[src/rtl/gpio_arb_pkg.sv]
// Shared state encoding and default widths for the GPIO interrupt arbiter.
// TOTAL_GPIO falls back to 16 pins (4 groups) when the build does not set it.
`ifndef TOTAL_GPIO
`define TOTAL_GPIO 16
`endif

package gpio_arb_pkg;

  typedef enum logic [2:0] {
    IDLE    = 3'd0,
    ACK     = 3'd1,
    WAIT_DV = 3'd2,
    PUSH    = 3'd3,
    GUARD   = 3'd4
  } arb_state_t;

  localparam int VALUE_WIDTH  = 48;
  localparam int GRP_ID_WIDTH = 4;
  localparam int CNT_WIDTH    = 16;

endpackage

[src/rtl/gpio_rr_pick.sv]
// Wrapped priority search: first set bit of req strictly after ptr, wrapping to ptr itself.

module gpio_rr_pick #(
  parameter int unsigned N   = 4,
  parameter int unsigned IDW = 4
) (
  input  logic [N-1:0]   req,
  input  logic [IDW-1:0] ptr,
  output logic [IDW-1:0] sel,
  output logic           valid
);

  always_comb begin
    int unsigned idx;
    idx   = 0;
    sel   = '0;
    valid = 1'b0;
    for (int unsigned i = 1; i <= N; i++) begin
      idx = (32'(ptr) + i) % N;
      if (!valid && req[idx]) begin
        valid = 1'b1;
        sel   = IDW'(idx);
      end
    end
  end

endmodule

[src/rtl/gpio_int_arbiter.sv]
// Round-robin scheduler for GPIO group read-back interrupts; one transaction in flight.
// Define GPIO_ARB_TIMEOUT_EN to bound the WAIT_DV state by TIMEOUT_CLKS cycles.

module gpio_int_arbiter
  import gpio_arb_pkg::*;
#(
  parameter int TOTAL_GRP    = (`TOTAL_GPIO + 3) >> 2,
  parameter int GRP_ID_WIDTH = gpio_arb_pkg::GRP_ID_WIDTH,
  parameter int VALUE_WIDTH  = gpio_arb_pkg::VALUE_WIDTH,
  parameter int GUARD_CLKS   = 4,
  parameter int TIMEOUT_CLKS = 64,
  parameter int CNT_WIDTH    = gpio_arb_pkg::CNT_WIDTH
) (
  input  logic                    clk,
  input  logic                    rst,
  input  logic                    arb_en,
  input  logic [TOTAL_GRP-1:0]    interrupt,
  output logic [TOTAL_GRP-1:0]    int_ack,
  input  logic                    rd_dv,
  input  logic [VALUE_WIDTH-1:0]  rd_data,
  output logic                    enc_valid,
  output logic [VALUE_WIDTH-1:0]  enc_data,
  input  logic                    enc_ready,
  output logic                    busy,
  output logic [GRP_ID_WIDTH-1:0] cur_grp,
  output logic [CNT_WIDTH-1:0]    svc_cnt,
  output logic                    timeout_err
);

  // One counter serves both GUARD and WAIT_DV; it restarts on every state change.
  localparam int CNT_MAX = (GUARD_CLKS > TIMEOUT_CLKS) ? GUARD_CLKS : TIMEOUT_CLKS;
  localparam int TW      = $clog2(CNT_MAX + 1);

  arb_state_t              state, state_nxt;
  logic [GRP_ID_WIDTH-1:0] ptr;
  logic [GRP_ID_WIDTH-1:0] pick_sel;
  logic                    pick_valid;
  logic [TOTAL_GRP-1:0]    grp_onehot;
  logic [TOTAL_GRP-1:0]    mask;
  logic [TW-1:0]           cnt;
  logic                    grant, capture, accept;

  assign grp_onehot = TOTAL_GRP'(1) << cur_grp;
  assign mask       = (state == GUARD) ? grp_onehot : '0;
  assign int_ack    = (state == ACK) ? grp_onehot : '0;
  assign enc_valid  = (state == PUSH);
  assign busy       = (state != IDLE);

  gpio_rr_pick #(
    .N   (TOTAL_GRP),
    .IDW (GRP_ID_WIDTH)
  ) u_pick (
    .req   (interrupt & ~mask),
    .ptr   (ptr),
    .sel   (pick_sel),
    .valid (pick_valid)
  );

`ifdef GPIO_ARB_TIMEOUT_EN
  logic to_hit;
  logic timeout_q;

  always_ff @(posedge clk) begin
    if (rst) timeout_q <= 1'b0;
    else     timeout_q <= to_hit;
  end

  assign timeout_err = timeout_q;
`else
  assign timeout_err = 1'b0;
`endif

  always_comb begin
    state_nxt = state;
    grant     = 1'b0;
    capture   = 1'b0;
    accept    = 1'b0;
`ifdef GPIO_ARB_TIMEOUT_EN
    to_hit    = 1'b0;
`endif
    case (state)
      IDLE: begin
        if (arb_en && pick_valid) begin
          grant     = 1'b1;
          state_nxt = ACK;
        end
      end
      ACK: begin
        if (rd_dv) begin
          capture   = 1'b1;
          state_nxt = PUSH;
        end else begin
          state_nxt = WAIT_DV;
        end
      end
      WAIT_DV: begin
        if (rd_dv) begin
          capture   = 1'b1;
          state_nxt = PUSH;
        end
`ifdef GPIO_ARB_TIMEOUT_EN
        else if (cnt == TW'(TIMEOUT_CLKS - 1)) begin
          to_hit    = 1'b1;
          state_nxt = GUARD;
        end
`endif
      end
      PUSH: begin
        if (enc_ready) begin
          accept    = 1'b1;
          state_nxt = GUARD;
        end
      end
      GUARD: begin
        if (cnt == TW'(GUARD_CLKS - 1)) state_nxt = IDLE;
      end
      default: state_nxt = IDLE;
    endcase
  end

  always_ff @(posedge clk) begin
    if (rst) begin
      state    <= IDLE;
      ptr      <= GRP_ID_WIDTH'(TOTAL_GRP - 1);
      cur_grp  <= '0;
      enc_data <= '0;
      svc_cnt  <= '0;
      cnt      <= '0;
    end else begin
      state <= state_nxt;
      if (grant) begin
        ptr     <= pick_sel;
        cur_grp <= pick_sel;
      end
      if (capture) enc_data <= rd_data;
      if (accept && (svc_cnt != '1)) svc_cnt <= svc_cnt + 1'b1;
      if (state_nxt != state)                        cnt <= '0;
      else if ((state == WAIT_DV) || (state == GUARD)) cnt <= cnt + 1'b1;
    end
  end

endmodule

[config.mk]
export PLATFORM = ihp-sg13g2
export DESIGN_NAME = gpio_int_arbiter
export DESIGN_NICKNAME = d
export VERILOG_FILES = /design/src/rtl/gpio_arb_pkg.sv /design/src/rtl/gpio_rr_pick.sv /design/src/rtl/gpio_int_arbiter.sv
export SDC_FILE = /design/constraint.sdc
export NUM_CORES = 1
export LEC_CHECK = 0
export ABC_AREA = 1
export BUFFER_PORTS_ARGS = -buffer_cell sg13g2_buf_2
export CORE_MARGIN = 24
export CORE_UTILIZATION = 45
export CTS_BUF_LIST = sg13g2_buf_4
export CTS_CLUSTER_DIAMETER = 80
export DETAILED_ROUTE_END_ITERATION = 8
export PLACE_DENSITY = 0.71
export SLEW_MARGIN = 20
export SYNTH_ARGS = -nofsm -noshare
export SYNTH_HDL_FRONTEND = slang
export SYNTH_HIERARCHICAL = 1
export SYNTH_SLANG_ARGS = --single-unit
export TNS_END_PERCENT = 5
[constraint.sdc]
create_clock -name clk -period 1.8 [get_ports clk]
set_input_delay 0.27 -clock clk [delete_from_list [all_inputs] [get_ports clk]]
set_output_delay 0.27 -clock clk [all_outputs]
set_load 0.1 [all_outputs]
[ihp-sg13g2_excerpts/config.mk]
# From ihp-sg13g2/config.mk (excerpt)
# A value set with ?= is a default, which the design's own settings replace.
export DONT_USE_CELLS += \
sg13g2_lgcp_1 \
sg13g2_sighold \
sg13g2_slgcp_1 \
sg13g2_dfrbp_2
export CORE_MARGIN ?= 17.5
export PLACE_DENSITY ?= 0.65
export MIN_ROUTING_LAYER    ?= Metal2
export MAX_ROUTING_LAYER    ?= Metal5
[ihp-sg13g2_excerpts/tech.lef]
# From ihp-sg13g2/lef/sg13g2_tech.lef (excerpt)
LAYER Metal2
  TYPE ROUTING ;
  DIRECTION VERTICAL ;
  PITCH 0.48 ;
  WIDTH 0.20 ;
END Metal2
LAYER Metal3
  TYPE ROUTING ;
  DIRECTION HORIZONTAL ;
  PITCH 0.42 ;
  WIDTH 0.20 ;
END Metal3
LAYER Metal4
  TYPE ROUTING ;
  DIRECTION VERTICAL ;
  PITCH 0.48 ;
  WIDTH 0.20 ;
END Metal4
LAYER Metal5
  TYPE ROUTING ;
  DIRECTION HORIZONTAL ;
  PITCH 0.42 ;
  WIDTH 0.20 ;
END Metal5
# From ihp-sg13g2/lef/sg13g2_stdcell.lef (excerpt)
SITE CoreSite
  CLASS CORE ;
  SIZE 0.48 BY 3.78 ;
END CoreSite
[ihp-sg13g2_excerpts/setRC.tcl]
# From ihp-sg13g2/setRC.tcl (excerpt)
# Resistance in kohm and capacitance in pF, per um of wire. Final timing uses extracted values instead.
set_layer_rc -layer Metal2 -resistance 2.53519E-03 -capacitance 1.69121E-04
set_layer_rc -layer Metal3 -resistance 1.54329E-03 -capacitance 1.82832E-04
set_layer_rc -layer Metal4 -resistance 6.31424E-04 -capacitance 1.66454E-04
set_layer_rc -layer Metal5 -resistance 6.84051E-04 -capacitance 8.57431E-05
set_wire_rc -signal -resistance 2.07259E-03 -capacitance 1.73072E-04
set_wire_rc -clock -resistance 2.48603E-03 -capacitance 1.44812E-04
[ihp-sg13g2_excerpts/cells.lib]
/* Excerpt of the cell library that the flow read, with its values unchanged. It holds, for a
   selection of cell families, the type with the most instances after synthesis of the first run. It
   also covers part of the worst setup path after layout of the first run. Delay tables are given
   for some arcs of that path. Other cells, attributes and tables are omitted. */
/* ihp-sg13g2/lib/sg13g2_stdcell_typ_1p20V_25C.lib */
library (sg13g2_stdcell_typ_1p20V_25C) {
  delay_model : table_lookup;
  capacitive_load_unit (1,pf);
  leakage_power_unit : "1pW";
  time_unit : "1ns";
  voltage_unit : "1V";
  nom_temperature : 25;
  nom_voltage : 1.2;
  operating_conditions (sg13g2_stdcell_typ_1p20V_25C) {
    process : 1;
    temperature : 25;
    voltage : 1.2;
  }
  lu_table_template (TIMING_DELAY_7x7ds1) {
    variable_1 : input_net_transition;
    variable_2 : total_output_net_capacitance;
  }
  cell (sg13g2_a21oi_1) {
    area : 9.072;
    cell_leakage_power : 114.477;
    pin (Y) {
      direction : "output";
      function : "!((A1*A2)+B1)";
    }
    pin (A1) {
      direction : "input";
      capacitance : 0.00301392;
    }
    pin (A2) {
      direction : "input";
      capacitance : 0.00304949;
    }
    pin (B1) {
      direction : "input";
      capacitance : 0.00287829;
    }
  }
  cell (sg13g2_dfrbpq_1) {
    area : 48.9888;
    cell_leakage_power : 510.516;
    pin (Q) {
      direction : "output";
      function : "IQ";
    }
    pin (CLK) {
      direction : "input";
      capacitance : 0.00276968;
    }
    pin (D) {
      direction : "input";
      capacitance : 0.00141962;
    }
    pin (RESET_B) {
      direction : "input";
      capacitance : 0.00508666;
    }
    ff (IQ,IQN) {
      clear : "RESET_B'";
      clocked_on : "CLK";
      next_state : "D";
    }
  }
  cell (sg13g2_inv_1) {
    area : 5.4432;
    cell_leakage_power : 63.0032;
    pin (Y) {
      direction : "output";
      function : "!(A)";
    }
    pin (A) {
      direction : "input";
      capacitance : 0.00286745;
    }
  }
  cell (sg13g2_nand2_1) {
    area : 7.2576;
    cell_leakage_power : 81.2456;
    pin (Y) {
      direction : "output";
      function : "!(A*B)";
    }
    pin (A) {
      direction : "input";
      capacitance : 0.00288593;
    }
    pin (B) {
      direction : "input";
      capacitance : 0.00297812;
    }
  }
  cell (sg13g2_nand2_2) {
    area : 10.8864;
    pin (Y) {
      direction : "output";
      function : "!(A*B)";
      timing () {
        related_pin : "B";
        timing_sense : negative_unate;
        timing_type : combinational;
        cell_fall (TIMING_DELAY_7x7ds1) {
          index_1 ("0.0186, 0.0966, 0.174, 0.3294, 0.6408, 1.263, 2.5074");
          index_2 ("0.001, 0.0468, 0.078, 0.1296, 0.216, 0.36, 0.6");
          values ( \
            "0.0335398, 0.133185, 0.199677, 0.309473, 0.493418, 0.799786, 1.31017", \
            "0.0573555, 0.170153, 0.237361, 0.347459, 0.53152, 0.838136, 1.34871", \
            "0.0707263, 0.201703, 0.271956, 0.383336, 0.567648, 0.874229, 1.38559", \
            "0.0874377, 0.253501, 0.332187, 0.450887, 0.638709, 0.946017, 1.45676", \
            "0.109149, 0.33448, 0.431088, 0.567201, 0.771483, 1.08904, 1.60204", \
            "0.141235, 0.454795, 0.580609, 0.752435, 0.993675, 1.34648, 1.8855", \
            "0.190172, 0.620193, 0.797667, 1.02807, 1.33693, 1.76615, 2.37824" \
          );
        }
      }
    }
    pin (A) {
      direction : "input";
      capacitance : 0.00559162;
    }
    pin (B) {
      direction : "input";
      capacitance : 0.00571313;
    }
  }
  cell (sg13g2_nor3_2) {
    area : 16.3296;
    pin (Y) {
      direction : "output";
      function : "!(A+B+C)";
      timing () {
        related_pin : "B";
        timing_sense : negative_unate;
        timing_type : combinational;
        cell_rise (TIMING_DELAY_7x7ds1) {
          index_1 ("0.0186, 0.0966, 0.174, 0.3294, 0.6408, 1.263, 2.5074");
          index_2 ("0.001, 0.0468, 0.078, 0.1296, 0.216, 0.36, 0.6");
          values ( \
            "0.0646975, 0.269395, 0.406645, 0.633352, 1.01275, 1.64505, 2.69874", \
            "0.0892436, 0.298488, 0.43628, 0.663492, 1.04352, 1.67575, 2.72967", \
            "0.103805, 0.324675, 0.46273, 0.689967, 1.07028, 1.70316, 2.75697", \
            "0.121817, 0.374676, 0.516109, 0.744561, 1.12484, 1.75806, 2.81241", \
            "0.144463, 0.459076, 0.61494, 0.853322, 1.23753, 1.87139, 2.92623", \
            "0.178861, 0.584793, 0.771326, 1.04058, 1.44919, 2.09473, 3.1501", \
            "0.233236, 0.762208, 1.00207, 1.33103, 1.8054, 2.50736, 3.5984" \
          );
        }
      }
    }
    pin (A) {
      direction : "input";
      capacitance : 0.00575969;
    }
    pin (B) {
      direction : "input";
      capacitance : 0.0057518;
    }
    pin (C) {
      direction : "input";
      capacitance : 0.00557185;
    }
  }
  cell (sg13g2_o21ai_1) {
    area : 9.072;
    cell_leakage_power : 126.64;
    pin (Y) {
      direction : "output";
      function : "!((A1+A2)*B1)";
    }
    pin (A1) {
      direction : "input";
      capacitance : 0.00337155;
    }
    pin (A2) {
      direction : "input";
      capacitance : 0.0033406;
    }
    pin (B1) {
      direction : "input";
      capacitance : 0.00320963;
    }
  }
}
After elaboration in Yosys (flattened, before gate mapping)
Index checks and enable logic that the tools add are counted.

storage, ports and cells
  register bits after elaboration = 80
  bits in latches = 0
  RAM bits = 0
  bits in read-only memories = 0
  bits of input ports = 57
  output and inout port bits = 75
  logic and storage cells = 69
  memories = 0

cells by class
  add/sub/neg operators = 6
  multipliers = 0
  divide/modulo/power cells = 0
  order comparisons = 4
  equal/unequal tests = 7
  shift operators = 1
  mux-type cells = 30
  bitwise operators = 2
  reductions and logical operators = 13

operators by type and width
  operator                 number
  $mux W4                  5
  $add A16 B1 Y16 const B  1
  $ne A16 B16 Y1 const B   1
  $mux W1                  15
  $pmux W3 S5              1
  $lt A2 B3 Y1 const B     4
  $mux W3                  4
  $bmux W1 S2              4
  $add A7 B1 Y7 const B    1
  $eq A7 B2 Y1 const B     1
  $eq A3 B2 Y1 const B     2
  $logic_and A1 B1 Y1      5
  $add A2 B1 Y2 const B    2
  $add A2 B2 Y2 const B    2
  $and A4 B4 Y4            1
  $not A4 Y4               1
  $reduce_or A2 Y1         2
  $shl A1 B4 Y4 const A    1
  $eq A3 B1 Y1 const B     1
  $eq A3 B3 Y1 const B     1
  $logic_not A1 Y1         3
  $logic_not A3 Y1         1
  $ne A3 B3 Y1             1
  $reduce_bool A3 Y1       1
  other kinds (2)          2

Longest topological paths before layout
Gate-level depths: netlist of the first run.

  depth in word-level cells = 21
  gate-level depth with buffers = 14
  mapped depth without buffers = 13

Modules after synthesis
Netlist of the first run, hierarchy kept.

by module, submodules not included
  module            instances  cells an instance  area each (µm²)  seq. area each (µm²)
  gpio_int_arbiter  1          432                6829.4           3919.1
  gpio_rr_pick      1          51                 491.7            0.0

Worst setup path before layout of the first run
No wires, ideal clock.

  path kind = register to register
  from = register state[0]
  to = register svc_cnt[9]
  library setup time = 120 ps
  data arrival time = 2177 ps
  data required time = 1680 ps
  slack = -497 ps
  cell stages (with the launch flop) = 10
  buffers on the path = 1
  period minus slack after synthesis = 2297 ps
  path through = dfrbpq_1 -> inv_1 -> nor3_1 -> nand2_1 -> inv_1 -> buf_1 -> nand2_2 -> nand2_1 -> nand2_1 -> nor2_1

on the way
  longest elaborated chain between the ends = 3

RTL lines
  item                    RTL line                 RTL
  from (decl)             gpio_int_arbiter.sv:34   arb_state_t state, state_nxt;
  from (signal assigned)  gpio_int_arbiter.sv:130  state <= state_nxt;
  $eq A3 B2 Y1            n/a
  via enc_valid           gpio_int_arbiter.sv:21   output logic enc_valid,
  $mux W1                 gpio_int_arbiter.sv:81   case (state)
  $logic_and A1 B1 Y1     gpio_int_arbiter.sv:136  if (accept && (svc_cnt != '1)) svc_cnt <= svc_cnt + 1'b1;
  to (signal assigned)    gpio_int_arbiter.sv:136
  to (decl)               gpio_int_arbiter.sv:26   output logic [CNT_WIDTH-1:0] svc_cnt,

The timed path passes the listed nets, and every way through them passes these cells.
A chain may end at the register's enable or synchronous reset.

Worst setup path in the final report of the first run
  from = register svc_cnt[0]
  to = register svc_cnt[8]

on the way
  longest elaborated chain between the ends = 2
  elaborated cells between the ends (all ways) = 3
  classes of those cells = 1 x add/sub; 1 x eq/ne; 1 x reduce/logical

RTL lines
  item
  branches (longest 2 deep; another with $add A16 B1 Y16)

Parallel ways; which one is timed is not known.

Cells and area after synthesis of the first run, for the excerpt's cell types
cells by type
  cell              number  total area (µm²)
  inv_1             83      451.8
  dfrbpq_1          80      3919.1
  a21oi_1           71      644.1
  o21ai_1           51      462.7
  nand2_1           48      348.4
  nand2_2           11      119.8
  nor3_2            3       49.0
  other types (22)  136     1326.3
  all cells         483     7321.1

Cell delays on the worst setup path of the routed design of the first run
Loads are pin plus wire capacitance. Wire resistance can move a delay away from a plain table lookup.

launch
  path kind = register to register
  clock arrival at the launching flip-flop = 0.2828 ns

arcs
  cell      timing arc  edge in and out  input wire delay (ns)  input slew (ns)  fanout  load (pF)  arc delay (ns)  output arrival (ns)
  dfrbpq_2  CLK -> Q    rise -> rise     0.0000                 0.0470           3       0.0148     0.2027          0.4855
  nand2_2   B -> Y      rise -> fall     0.0001                 0.0432           3       0.0177     0.0787          0.5643
  nor3_2    A -> Y      fall -> rise     0.0003                 0.0647           3       0.0116     0.1322          0.6968
  nand4_1   A -> Y      rise -> fall     0.0000                 0.1059           2       0.0129     0.1854          0.8822
  nor3_2    B -> Y      fall -> rise     0.0003                 0.1771           2       0.0130     0.1619          1.0444
  nand3_1   B -> Y      rise -> fall     0.0002                 0.1264           3       0.0160     0.1857          1.2303
  nor3_2    A -> Y      fall -> rise     0.0002                 0.1580           3       0.0117     0.1563          1.3868
  nand3_1   A -> Y      rise -> fall     0.0001                 0.1124           1       0.0049     0.0992          1.4861
  buf_4     A -> X      fall -> fall     0.0000                 0.0776           5       0.0238     0.1066          1.5927
  buf_2     A -> X      fall -> fall     0.0004                 0.0336           2       0.0075     0.0768          1.6699
  buf_2     A -> X      fall -> fall     0.0001                 0.0250           2       0.0069     0.0720          1.7420
  nand3_1   A -> Y      fall -> rise     0.0000                 0.0240           1       0.0060     0.0419          1.7839
  nand2_1   A -> Y      rise -> fall     0.0001                 0.0482           1       0.0048     0.0560          1.8400
  nor2b_1   A -> Y      fall -> rise     0.0000                 0.0516           1       0.0042     0.0645          1.9045

end of the path
  data arrival time = 1.9045 ns
  data required time = 1.9621 ns
  slack = 0.0576 ns

==> impl_results.md, run 1 <==
* Relative slew slack at 0.906
* Status: finished with violations
* Critical Path Source Type: register
* DRT antenna net count at 0
* Primary FF master, synth: dfrbpq_1
* Pin count of the biggest net entering global routing at 17
* LEAKAGE at 431 nW
* Slew Limit Fails at 0
* Failing checks: max-fanout violations
* Crit path arrival time at about 1.9 ns
* Synth Cell Area at 7320 um^2
* Hold slack at approximately 0.19 ns
* CP Class: reg2reg
* DRC at 0
* Post-DP HPWL at 12.9 mm
* Clk sinks at 80
* Iteration count of the initial detailed-routing pass at 5
* DR iter-0 viols at 107
* Clk slew on worst S/H paths at 0.05 ns
* Cts hold-fix bufs at 0
* Power Total at 4.84 mW
* Final number of setup-violating endpoints at 0
* Seq/Total Area, Yosys at 0.535
* Average routed wire per standard cell at 21.0 um
* RSZ-0062 raised after global routing: true
* I/O Buffers at between 100 and 150
* Worst clock skew at approximately 0.0083 ns
* Nets at 794
* Critical Path RT at 1.96 ns
* Top cells by area, synth: dfrbpq_1, a21oi_1, o21ai_1
* Max Cap Viol at 0
* Clk Latency, worst-skew pair at 0.29 ns
* Yosys synthesis warning count at 4
* WL final at 15.8 mm
* CTS Buf Count at 17
* I/O pin count at 132
* Peak VDD IR at 4.43 mV
* Netlist cell types at 29
* CTS tree: done
* Synth-to-Final Area Change at 30.5%
* Detailed-route vias per instance at 4.90
* Row Count at 33
* First-pass GRT wire length at 24.4 mm
* Syn Inst Count at 483
* Worst hold path type: in2reg
* All-Layer GR Usage at 0.0700
* CTS max path bufs at 2
* Root Driver: buf_4
* Vias in the first global route at 3,717
* H-tree depth at 4
* Core area at 15,900 um^2
* Tmin final at 1.74 ns
* Worst-path fanout max at 5
* Yosys top cell area share at 0.535
* DIE HEIGHT at about 180 um
* Placed cell count at 707
* Top cell type by total area after synthesis: dfrbpq_1
* Post-Layout Cell Count at 750
* Initial core utilization at 0.461
* Count of state elements after synthesis at 80
* Die X at 176 um
* Vias at about 3,700
* GR Overflow Total at 0
* Maximum clock rate at between 500 and 600 MHz
* Fillers at 914
* Post-Synthesis Mean Instance Area at between 15 and 20 um^2
* Max-fanout violation count at 1
* Initial antenna violation count at 0
* DIE AREA at 30,800 um^2
* Diodes inserted at 0
* Slew @ Worst Pin at 0.237 ns
* Layout Utilization at 0.602
* CP endpoint kind: register
* Share of cells above drive strength 1 at 0.249
* Gpl congestion at 0.557
* Setup TNS at 0 ns
* Fin crit share at 0.968
* Pwr dens at 506 nW/um^2
* Final Hold Fails at 0
* Tapcells at 0
[cell families (layout without fill, tap and decap cells)]
| family | count (synthesis) | after routing | share of synthesized area |
|---|---|---|---|
| other cells | 3 | 83 | 0.00297 |
| simple gates | 153 | 153 | 0.180 |
| buf+inv | 115 | 302 | 0.111 |
| flops | 80 | 80 | 0.535 |
| xor+xnor | 6 | 6 | 0.0119 |
| compound gates | 126 | 126 | 0.159 |
[worst max-delay path, cell delays in order (launching register included)]
cell	delay, ns
dfrbpq_2	0.20
nand2_2	0.08
nor3_2	0.13
nand4_1	0.19
nor3_2	0.16
nand3_1	0.19
nor3_2	0.16
nand3_1	0.10
buf_4	0.11
buf_2	0.08
buf_2	0.07
nand3_1	0.04
nand2_1	0.06
nor2b_1	0.06
[synthesized netlist by cell type, drive strengths merged (2+ instances only)]
| master | count |
|---|---|
| nand3 | 16 |
| nor3 | 24 |
| and2 | 7 |
| a21oi | 74 |
| dfrbpq | 80 |
| nand2b | 3 |
| nand4 | 2 |
| buf | 30 |
| nor2 | 31 |
| nor2b | 4 |
| tielo | 2 |
| inv | 85 |
| xnor2 | 5 |
| o21ai | 51 |
| nand2 | 59 |
| nor4 | 5 |
[layer usage]
| metal | wire length, um | up-vias | GRT usage | part of all wire |
|---|---|---|---|---|
| Metal5 | 0 | - | 0 | 0 |
| Metal4 | 101 | 0 | 0 | 0.0064 |
| Metal3 | 6340 | 24 | 0.102 | 0.40 |
| Metal2 | 9320 | 1609 | 0.188 | 0.59 |
| Metal1 | - | 2040 | - | - |
[layout by cell type, fill, tap and decap left out, types with 4 or more instances in the layout]
cell and n:
buf_4 19, nand2_1 48, inv_1 98, nand3_1 16, nor3_1 19, nor2b_1 4, buf_1 49, dfrbpq_1 75
tiehi 80, xnor2_1 5, nor3_2 5, nor2_2 4, o21ai_1 51, a21oi_1 70, buf_2 134, a21oi_2 4
dfrbpq_2 5, nand2_2 11, and2_1 7, nor2_1 27
[worst paths after layout]
| kind | from | to | slack [ns] | depth (start not counted) |
|---|---|---|---|---|
| max | svc_cnt[0] | svc_cnt[8] | 0.06 | 13 |
| min | rd_data[5] | enc_data[5] | 0.19 | 3 |
| max reg2reg | svc_cnt[0] | svc_cnt[8] | 0.06 | 13 |
| min reg2reg | enc_data[40] | enc_data[40] | 0.29 | 2 |
[sequential cells by signal, indices dropped and copies added, names as in the netlist]
signal / count
enc_data: 48
cnt: 7
cur_grp: 4
state: 3
ptr: 2
svc_cnt: 16
[report_power, final]
part / internal [mW] / switching [mW]
Combinational: 0.293 / 1.01
Clock: 0.370 / 0.425
Sequential: 2.66 / 0.0819
[per-stage QoR]
| stage | area (um^2) | setup WS [ns] |
|---|---|---|
| after floorplan | 7910 | -0.0402 |
| after global placement | 9090 | 0.0814 |
| after detailed placement | 9090 | 0.0386 |
| after CTS | 9440 | 0.0131 |
| after global routing | 9560 | -0.0637 |
| final | 9560 | 0.0576 |
[final cells by class]
| type | instances | area, um^2 | area share |
|---|---|---|---|
| Inverter | 85 | 488 | 0.0511 |
| Tie cell | 83 | 602 | 0.0630 |
| Sequential cell | 80 | 3930 | 0.411 |
| Clock buffer | 17 | 247 | 0.0258 |
| Multi-Input combinational cell | 285 | 2610 | 0.273 |
| Clock inverter | 15 | 81.6 | 0.00854 |
| Timing Repair Buffer | 185 | 1600 | 0.167 |
[what timing repair did]
item / 4_1_cts / 5_1_grt
endpoints found under the hold margin: 0 / 0
setup buffers: 2 / 9
gates resized for setup: 0 / 12
endpoints found under the setup margin: 1 / 20
pin swaps: 1 / 7
No activity file was read; power rests on OpenSTA's default activity.
==> run 2, diff against run 1 <==
--- a/config.mk
+++ b/config.mk
@@ -13,6 +13,7 @@
 export CTS_CLUSTER_DIAMETER = 80
 export DETAILED_ROUTE_END_ITERATION = 8
 export PLACE_DENSITY = 0.71
+export SETUP_SLACK_MARGIN = 0.3
 export SLEW_MARGIN = 20
 export SYNTH_ARGS = -nofsm -noshare
 export SYNTH_HDL_FRONTEND = slang
==> run 2 against run 1 <==
Effect of this change:
- the run still ends with max-fanout violations unresolved
- worst setup slack improved by 0.15 ns
- clock skew is 0.0015 ns lower
- non-clock buffer count increased by 21
- clock power about the same
- total power increased by 0.74%
- flip-flop and latch count stayed put
- cell area rose by 2.8%
- first-iteration DRC count grew 59%
- sequential share of layout area is 1.0 points lower
- largest power group unchanged
==> impl_results.md, run 2 (synthesized netlist as in run 1, its figures left out) <==
* First-pass GRT wire length at 25.5 mm (+4.6%)
* DIE HEIGHT at 176 um (unchanged)
* WL final at 16.8 mm (+6.6%)
* Worst hold path startpoint: rd_data[8]
* CTS Buf Count at 17 (unchanged)
* Initial antenna violation count at 0 (unchanged)
* Reg2reg start: svc_cnt[2]
* Final number of setup-violating endpoints at 0 (unchanged)
* GR Overflow Total at 0 (unchanged)
* Core area at 15,900 um^2 (unchanged)
* DRT antenna net count at 0 (unchanged)
* Worst R2R End: svc_cnt[12]
* Iteration count of the initial detailed-routing pass at 4 (-1)
* Hold path cells at 3 (unchanged)
* Critical Path RT at 1.96 ns (about the same)
* Placed cell count at 703 (-0.57%)
* Gpl congestion at 0.559 (+0.29%)
* Slew @ Worst Pin at 0.250 ns (+0.0129 ns)
* Failing checks: max-fanout violations
* Crit path arrival time at 1.75 ns (-0.15 ns)
* Max Cap Viol at 0 (unchanged)
* Post-Layout Cell Count at 769 (+2.5%)
* Metal2 wire length at 9.32 mm (about the same)
* Tapcells at 0 (unchanged)
* I/O pin count at 132 (unchanged)
* Root Driver: buf_4
* Metal3 Wirelength at 7.05 mm (+11%)
* I/O Buffers at 130 (unchanged)
* LEAKAGE at 422 nW (-2.0%)
* Clk slew on worst S/H paths at 0.05 ns (about the same)
* CTS tree: done
* Max-fanout violation count at 1 (unchanged)
* Synth-to-Final Area Change at 34.1%
* Clk Latency, worst-skew pair at 0.29 ns (about the same)
* Slew Limit Fails at 0 (unchanged)
* Metal4 WL at 427 um (+320%)
* Relative slew slack at 0.900 (-0.00516)
* Pin count of the biggest net entering global routing at 17 (unchanged)
* Worst-path fanout max at 3 (-2)
* Critical path startpoint: svc_cnt[2]
* Tmin final at 1.59 ns (-0.150 ns)
* Most frequent cells in the layout: buf_2, inv_1, tiehi, dfrbpq_1, buf_1
* DRC at 0 (unchanged)
* Hold slack at 0.184 ns (-0.00262 ns)
* Reg with most FFs: enc_data
* Worst clock skew at 0.00688 ns (-0.00146 ns)
* All-Layer GR Usage at 0.0733 (+0.00338)
* Nets at 815 (+2.6%)
* Post-DP HPWL at 13.3 mm (+2.9%)
* H-tree depth at 4 (unchanged)
* Final Hold Fails at 0 (unchanged)
* Die X at 176 um (unchanged)
* CTS max path bufs at 2 (unchanged)
* Hold Crit Endpoint: enc_data[8]
* Peak VDD IR at 5.50 mV (+24%)
* Pwr dens at 497 nW/um^2 (-2.0%)
* Critical Path Source Type: register
* Share of cells above drive strength 1 at 0.273 (+0.0237)
* Multi-input logic area at 2690 um^2 (+2.9%)
* Vias in the first global route at 3,858 (+3.8%)
* Max reg flops at 48 (unchanged)
* RSZ-0062 raised after global routing: true
* Row Count at 33 (unchanged)
* Area occupied by registers at 3940 um^2 (+0.23%)
* Initial core utilization at 0.461 (unchanged)
* Largest regs: enc_data (48), svc_cnt (16), cnt (7)
* CP endpoint kind: register
* Detailed-route vias per instance at 4.95 (+1.1%)
* Fillers at 884 (-3.3%)
* Maximum clock rate at 628 MHz (+9.4%)
* Most common cell after layout, fill and taps aside: buf_2
* Flop-to-flop setup slack at 0.21 ns (+0.15 ns)
* Clk sinks at 80 (unchanged)
* Fin crit share at 0.885 (-0.0831)
* Average routed wire per standard cell at 21.8 um (+4.0%)
* DR iter-0 viols at 170 (+59%)
* Worst hold path type: in2reg
* CP Class: reg2reg
* R2r worst-path depth at 13 (unchanged)
* Status: finished with violations
* DIE AREA at 30,800 um^2 (unchanged)
* Diodes inserted at 0 (unchanged)
* Vias at 3,808 (+3.7%)
[run 2: layout make-up]
class / count / area share
Clock buffer: 17 / 0.0251
Clock inverter: 13 / 0.00721
Inverter: 85 / 0.0501
Multi-Input combinational cell: 285 / 0.273
Sequential cell: 80 / 0.401
Tie cell: 83 / 0.0613
Timing Repair Buffer: 206 / 0.182
[run 2: how the worst max path moves through the flow]
stage	endpoint	cells after the start
after global placement	svc_cnt[5]	11
after global routing	svc_cnt[8]	12
after floorplan	svc_cnt[0]	12
after detailed placement	svc_cnt[8]	11
after CTS	svc_cnt[14]	12
final	svc_cnt[12]	13
[run 2: report_power, final]
part | switching [mW] | total [mW] | internal [mW]
clock network | 0.428 | 0.795 | 0.366
logic | 1.03 | 1.34 | 0.310
registers | 0.0846 | 2.74 | 2.66
total | 1.54 | 4.88 | 3.34
[run 2: worst max-delay path, cell delays in order (launching register included)]
cell and delay, ns:
dfrbpq_2 0.23, inv_8 0.03, nor3_2 0.11, nand4_1 0.16, nor3_2 0.14, nand3_1 0.16, buf_1 0.11, buf_1 0.07
buf_1 0.06, buf_1 0.09, nor2_2 0.06, xnor2_1 0.09, nand3_1 0.08, a21oi_1 0.08
[run 2: per-stage QoR]
stage | worst slack (ns) | power (mW) | setup TNS, ns | instance area, um^2 | util
floorplan | 0.149 | 3.79 | 0 | 7980 | -
global placement | 0.148 | 4.06 | 0 | 9120 | 0.575
detailed placement | -0.0178 | 4.08 | -0.0462 | 9120 | 0.575
CTS | 0.209 | 4.88 | 0 | 9670 | 0.609
global route | 0.105 | 5.08 | 0 | 9820 | 0.619
finish | 0.207 | 4.88 | 0 | 9820 | 0.619
[run 2: per-layer routing]
| layer | global-route usage | share of wire |
|---|---|---|
| Metal2 | 0.191 | 0.55 |
| Metal3 | 0.111 | 0.42 |
| Metal4 | 0 | 0.025 |
| Metal5 | 0 | 0 |
[run 2: repair_timing]
action / in CTS / in global routing
hold buffers: 0 / 0
pin swaps: 16 / 17
endpoints found under the hold margin: 0 / 0
endpoints found under the setup margin: 23 / 49
resized for setup: 13 / 8
setup buffers: 19 / 17
==> run 3, diff against run 2 <==
--- a/config.mk
+++ b/config.mk
@@ -5,14 +5,13 @@
 export SDC_FILE = /design/constraint.sdc
 export NUM_CORES = 1
 export LEC_CHECK = 0
-export ABC_AREA = 1
 export BUFFER_PORTS_ARGS = -buffer_cell sg13g2_buf_2
 export CORE_MARGIN = 24
 export CORE_UTILIZATION = 45
 export CTS_BUF_LIST = sg13g2_buf_4
 export CTS_CLUSTER_DIAMETER = 80
 export DETAILED_ROUTE_END_ITERATION = 8
-export PLACE_DENSITY = 0.71
+export PLACE_DENSITY = 0.72
 export SETUP_SLACK_MARGIN = 0.3
 export SLEW_MARGIN = 20
 export SYNTH_ARGS = -nofsm -noshare
==> run 3 against run 2 <==
Effect of this change:
- the run still ends with max-fanout violations unresolved
- sequential power shrank 5%
- clock-buffer cell count stayed put
- register-to-register slack gained 0.14 ns
- via count down 3.3%
- cell area fell by 3.8%
- sequential share of layout area grew 1.4 points
- global-route usage shrank 0.22 points
- hold slack got worse by 0.032 ns
- synthesized area down 2.3%
- wire length decreased by 2.0%
- utilization grew 0.23 points
- die area fell by 1.7%
- largest power group unchanged
- highest routed layer unchanged
==> impl_results.md, run 3 <==
* Status: finished with violations
* Failing checks: max-fanout violations
* Diodes inserted at 0 (unchanged)
* Clk sinks at 80 (unchanged)
* Internal power at 3.12 mW (-6.5%)
* Worst R2R End: cnt[5]
* Post-Synthesis Mean Instance Area at 16.1 um^2 (+6.5%)
* Worst hold path type: in2reg
* Dpl cell area at 9040 um^2 (-0.95%)
* Pin count of the biggest net entering global routing at 17 (unchanged)
* Worst slack at placement at 0.172 ns (+0.190 ns)
* Slew @ Worst Pin at 0.350 ns (+0.100 ns)
* DRT antenna net count at 0 (unchanged)
* Row Count at 32 (-3.0%)
* Final Hold Fails at 0 (unchanged)
* Crit path arrival time at 1.61 ns (-0.14 ns)
* Critical Path Source Type: register
* Most frequent cells in the layout: buf_2, nand2_1, tiehi, dfrbpq_1, a21oi_1
* Core area at 15,200 um^2 (-4.1%)
* DIE HEIGHT at 174 um (-0.84%)
* Clock share of power at 0.175 (+0.012)
* Syn Inst Count at 443 (-8.3%)
* Maximum clock rate at 687 MHz (+9.4%)
* Average routed wire per standard cell at 23.7 um (+8.4%)
* RSZ-0062 raised after global routing: true
* Worst-path fanout max at 7 (+4)
* Root Driver: buf_4
* Reg2reg start: state[0]
* Primary FF master, synth: dfrbpq_1
* Design area at 9450 um^2 (-3.8%)
* Top cells by area, synth: dfrbpq_1, nand2_1, a21oi_1
* Max reg flops at 48 (unchanged)
* R2r worst-path depth at 10 (-3)
* First-pass GRT wire length at 24.8 mm (-2.9%)
* Top cell type by total area after synthesis: dfrbpq_1
* Seq/Total Area, Yosys at 0.548 (+0.0126)
* I/O pin count at 132 (unchanged)
* Initial core utilization at 0.470 (+0.00877)
* CTS tree: done
* Worst setup margin at 0.344 ns (+0.137 ns)
* Synth-to-Final Area Change at 32.1%
* H-tree depth at 4 (unchanged)
* Fin crit share at 0.809 (-0.0761)
* Switch share at 0.259 (-0.0569)
* All-Layer GR Usage at 0.0712 (-0.00215)
* Tmin final at 1.46 ns (-0.137 ns)
* Gpl congestion at 0.572 (+2.3%)
* Tapcells at 0 (unchanged)
* DR iter-0 viols at 185 (+8.8%)
* Synth Cell Area at 7150 um^2 (-2.3%)
* Layout Utilization at 0.621 (+0.00232)
* CP endpoint kind: register
* Largest regs: enc_data (48), svc_cnt (16), cnt (7)
* DIE AREA at 30,300 um^2 (-1.7%)
* CTS Buf Count at 17 (unchanged)
* Yosys synthesis warning count at 4 (unchanged)
* WL final at 16.5 mm (-2.0%)
* Vias at 3,681 (-3.3%)
* Relative slew slack at 0.860 (-0.0400)
* Clk Latency, worst-skew pair at 0.29 ns (about the same)
* Most common cell after layout, fill and taps aside: buf_2
* CP Class: reg2reg
* Post-Layout Cell Count at 695 (-9.6%)
* Placed cell count at 669 (-4.8%)
* Netlist cell types at 34 (+17%)
* Share of cells above drive strength 1 at 0.256 (-0.0170)
* Detailed-route vias per instance at 5.30 (+7.0%)
* Count of state elements after synthesis at 80 (unchanged)
* Setup TNS at 0 ns (unchanged)
* Hold slack at 0.152 ns (-0.0319 ns)
* Critical Path End: cnt[5]
* Synth cell count leaders: nand2_1, dfrbpq_1, a21oi_1, nor3_1, buf_1
* Reg with most FFs: enc_data
* Power Total at 4.21 mW (-14%)
* Slew Limit Fails at 0 (unchanged)
* I/O Buffers at 130 (unchanged)
* Most frequent cell after synthesis: nand2_1
* Initial antenna violation count at 0 (unchanged)
* Yosys top cell area share at 0.548 (+0.0126)
* Worst clock skew at 0.00599 ns (-0.000895 ns)
* Post-DP HPWL at 13.2 mm (-0.60%)
* Nets at 754 (-7.5%)
* Comb pwr share at 0.208 (-0.066)
* Critical Path RT at 1.96 ns (about the same)
* Peak VDD IR at 9.01 mV (+64%)
* DRC at 0 (unchanged)
* Critical path startpoint: state[0]
* Die X at 174 um (-0.84%)
* Pwr dens at 445 nW/um^2 (-10%)
* Clk slew on worst S/H paths at 0.05 ns (about the same)
* Seq pwr share at 0.616 (+0.053)
* CTS max path bufs at 2 (unchanged)
* Psw at 1.09 mW (-29%)
* Flop-to-flop setup slack at 0.34 ns (+0.14 ns)
* Max-fanout violation count at 1 (unchanged)
* GR Overflow Total at 0 (unchanged)
* LEAKAGE at 404 nW (-4.2%)
* Final number of setup-violating endpoints at 0 (unchanged)
* Iteration count of the initial detailed-routing pass at 4 (unchanged)
* Max Cap Viol at 0 (unchanged)
* Vias in the first global route at 3,669 (-4.9%)
==> run 3: layout make-up <==
cell class | instances | area (um^2)
Multi-Input combinational cell | 314 | 2970
Sequential cell | 80 | 3920
Fill cell | 799 | 5760
Clock buffer | 17 | 247
Tie cell | 83 | 602
Timing Repair Buffer | 184 | 1610
Inverter | 17 | 92.5
==> run 3: per-layer routing <==
metal	routed length [um]	track usage	vias to the layer above
Metal5	0	0	-
Metal4	387	0.000291	0
Metal3	6890	0.110	82
Metal2	9180	0.183	1630
Metal1	-	-	1969
==> run 3: how the worst min path moves through the flow <==
stage	endpoint	startpoint	cells past startpoint	slack, ns
after detailed placement	enc_data[12]	enc_data[12]	2	0.29
after global placement	enc_data[23]	enc_data[23]	2	0.28
after floorplan	cur_grp[2]	cur_grp[2]	2	0.30
final	enc_data[16]	rd_data[16]	3	0.15
after global routing	enc_data[16]	rd_data[16]	3	0.12
after CTS	enc_data[34]	rd_data[34]	3	0.14
==> run 3: critical path, stage by stage, from the launching register on <==
cell and delay [ns]:
dfrbpq_2 0.21, nor2_2 0.06, and2_2 0.13, nand4_1 0.13
and2_2 0.14, or4_1 0.20, and2_2 0.10, a22oi_1 0.08
a22oi_1 0.07, buf_4 0.12, nor3_1 0.10
==> run 3: power groups by stage <==
| stage | combinational, mW | sequential [mW] | clock [mW] |
|---|---|---|---|
| after floorplan | 0.300 | 2.94 | 0 |
| after global placement | 0.841 | 2.62 | 0 |
| after detailed placement | 0.850 | 2.62 | 0 |
| after CTS | 0.859 | 2.59 | 0.766 |
| after global routing | 0.935 | 2.60 | 0.830 |
| final | 0.876 | 2.59 | 0.738 |
==> run 3: logic make-up after synthesis <==
logic type,synth area share
DFF,0.548
AOI/OAI and AO/OA,0.0987
and+or+nand+nor,0.263
other,0.00304
muxes,0.0228
xor gates and xnor gates,0.0183
buffers and inverters,0.0459
==> run 3: timing repair <==
item                                    in CTS  in global routing
endpoints found under the setup margin      10                 16
endpoints found under the hold margin        0                  0
setup buffers                                2                  7
gates resized for setup                      7                 13
pin swaps                                    2                  3
hold buffers                                 0                  0
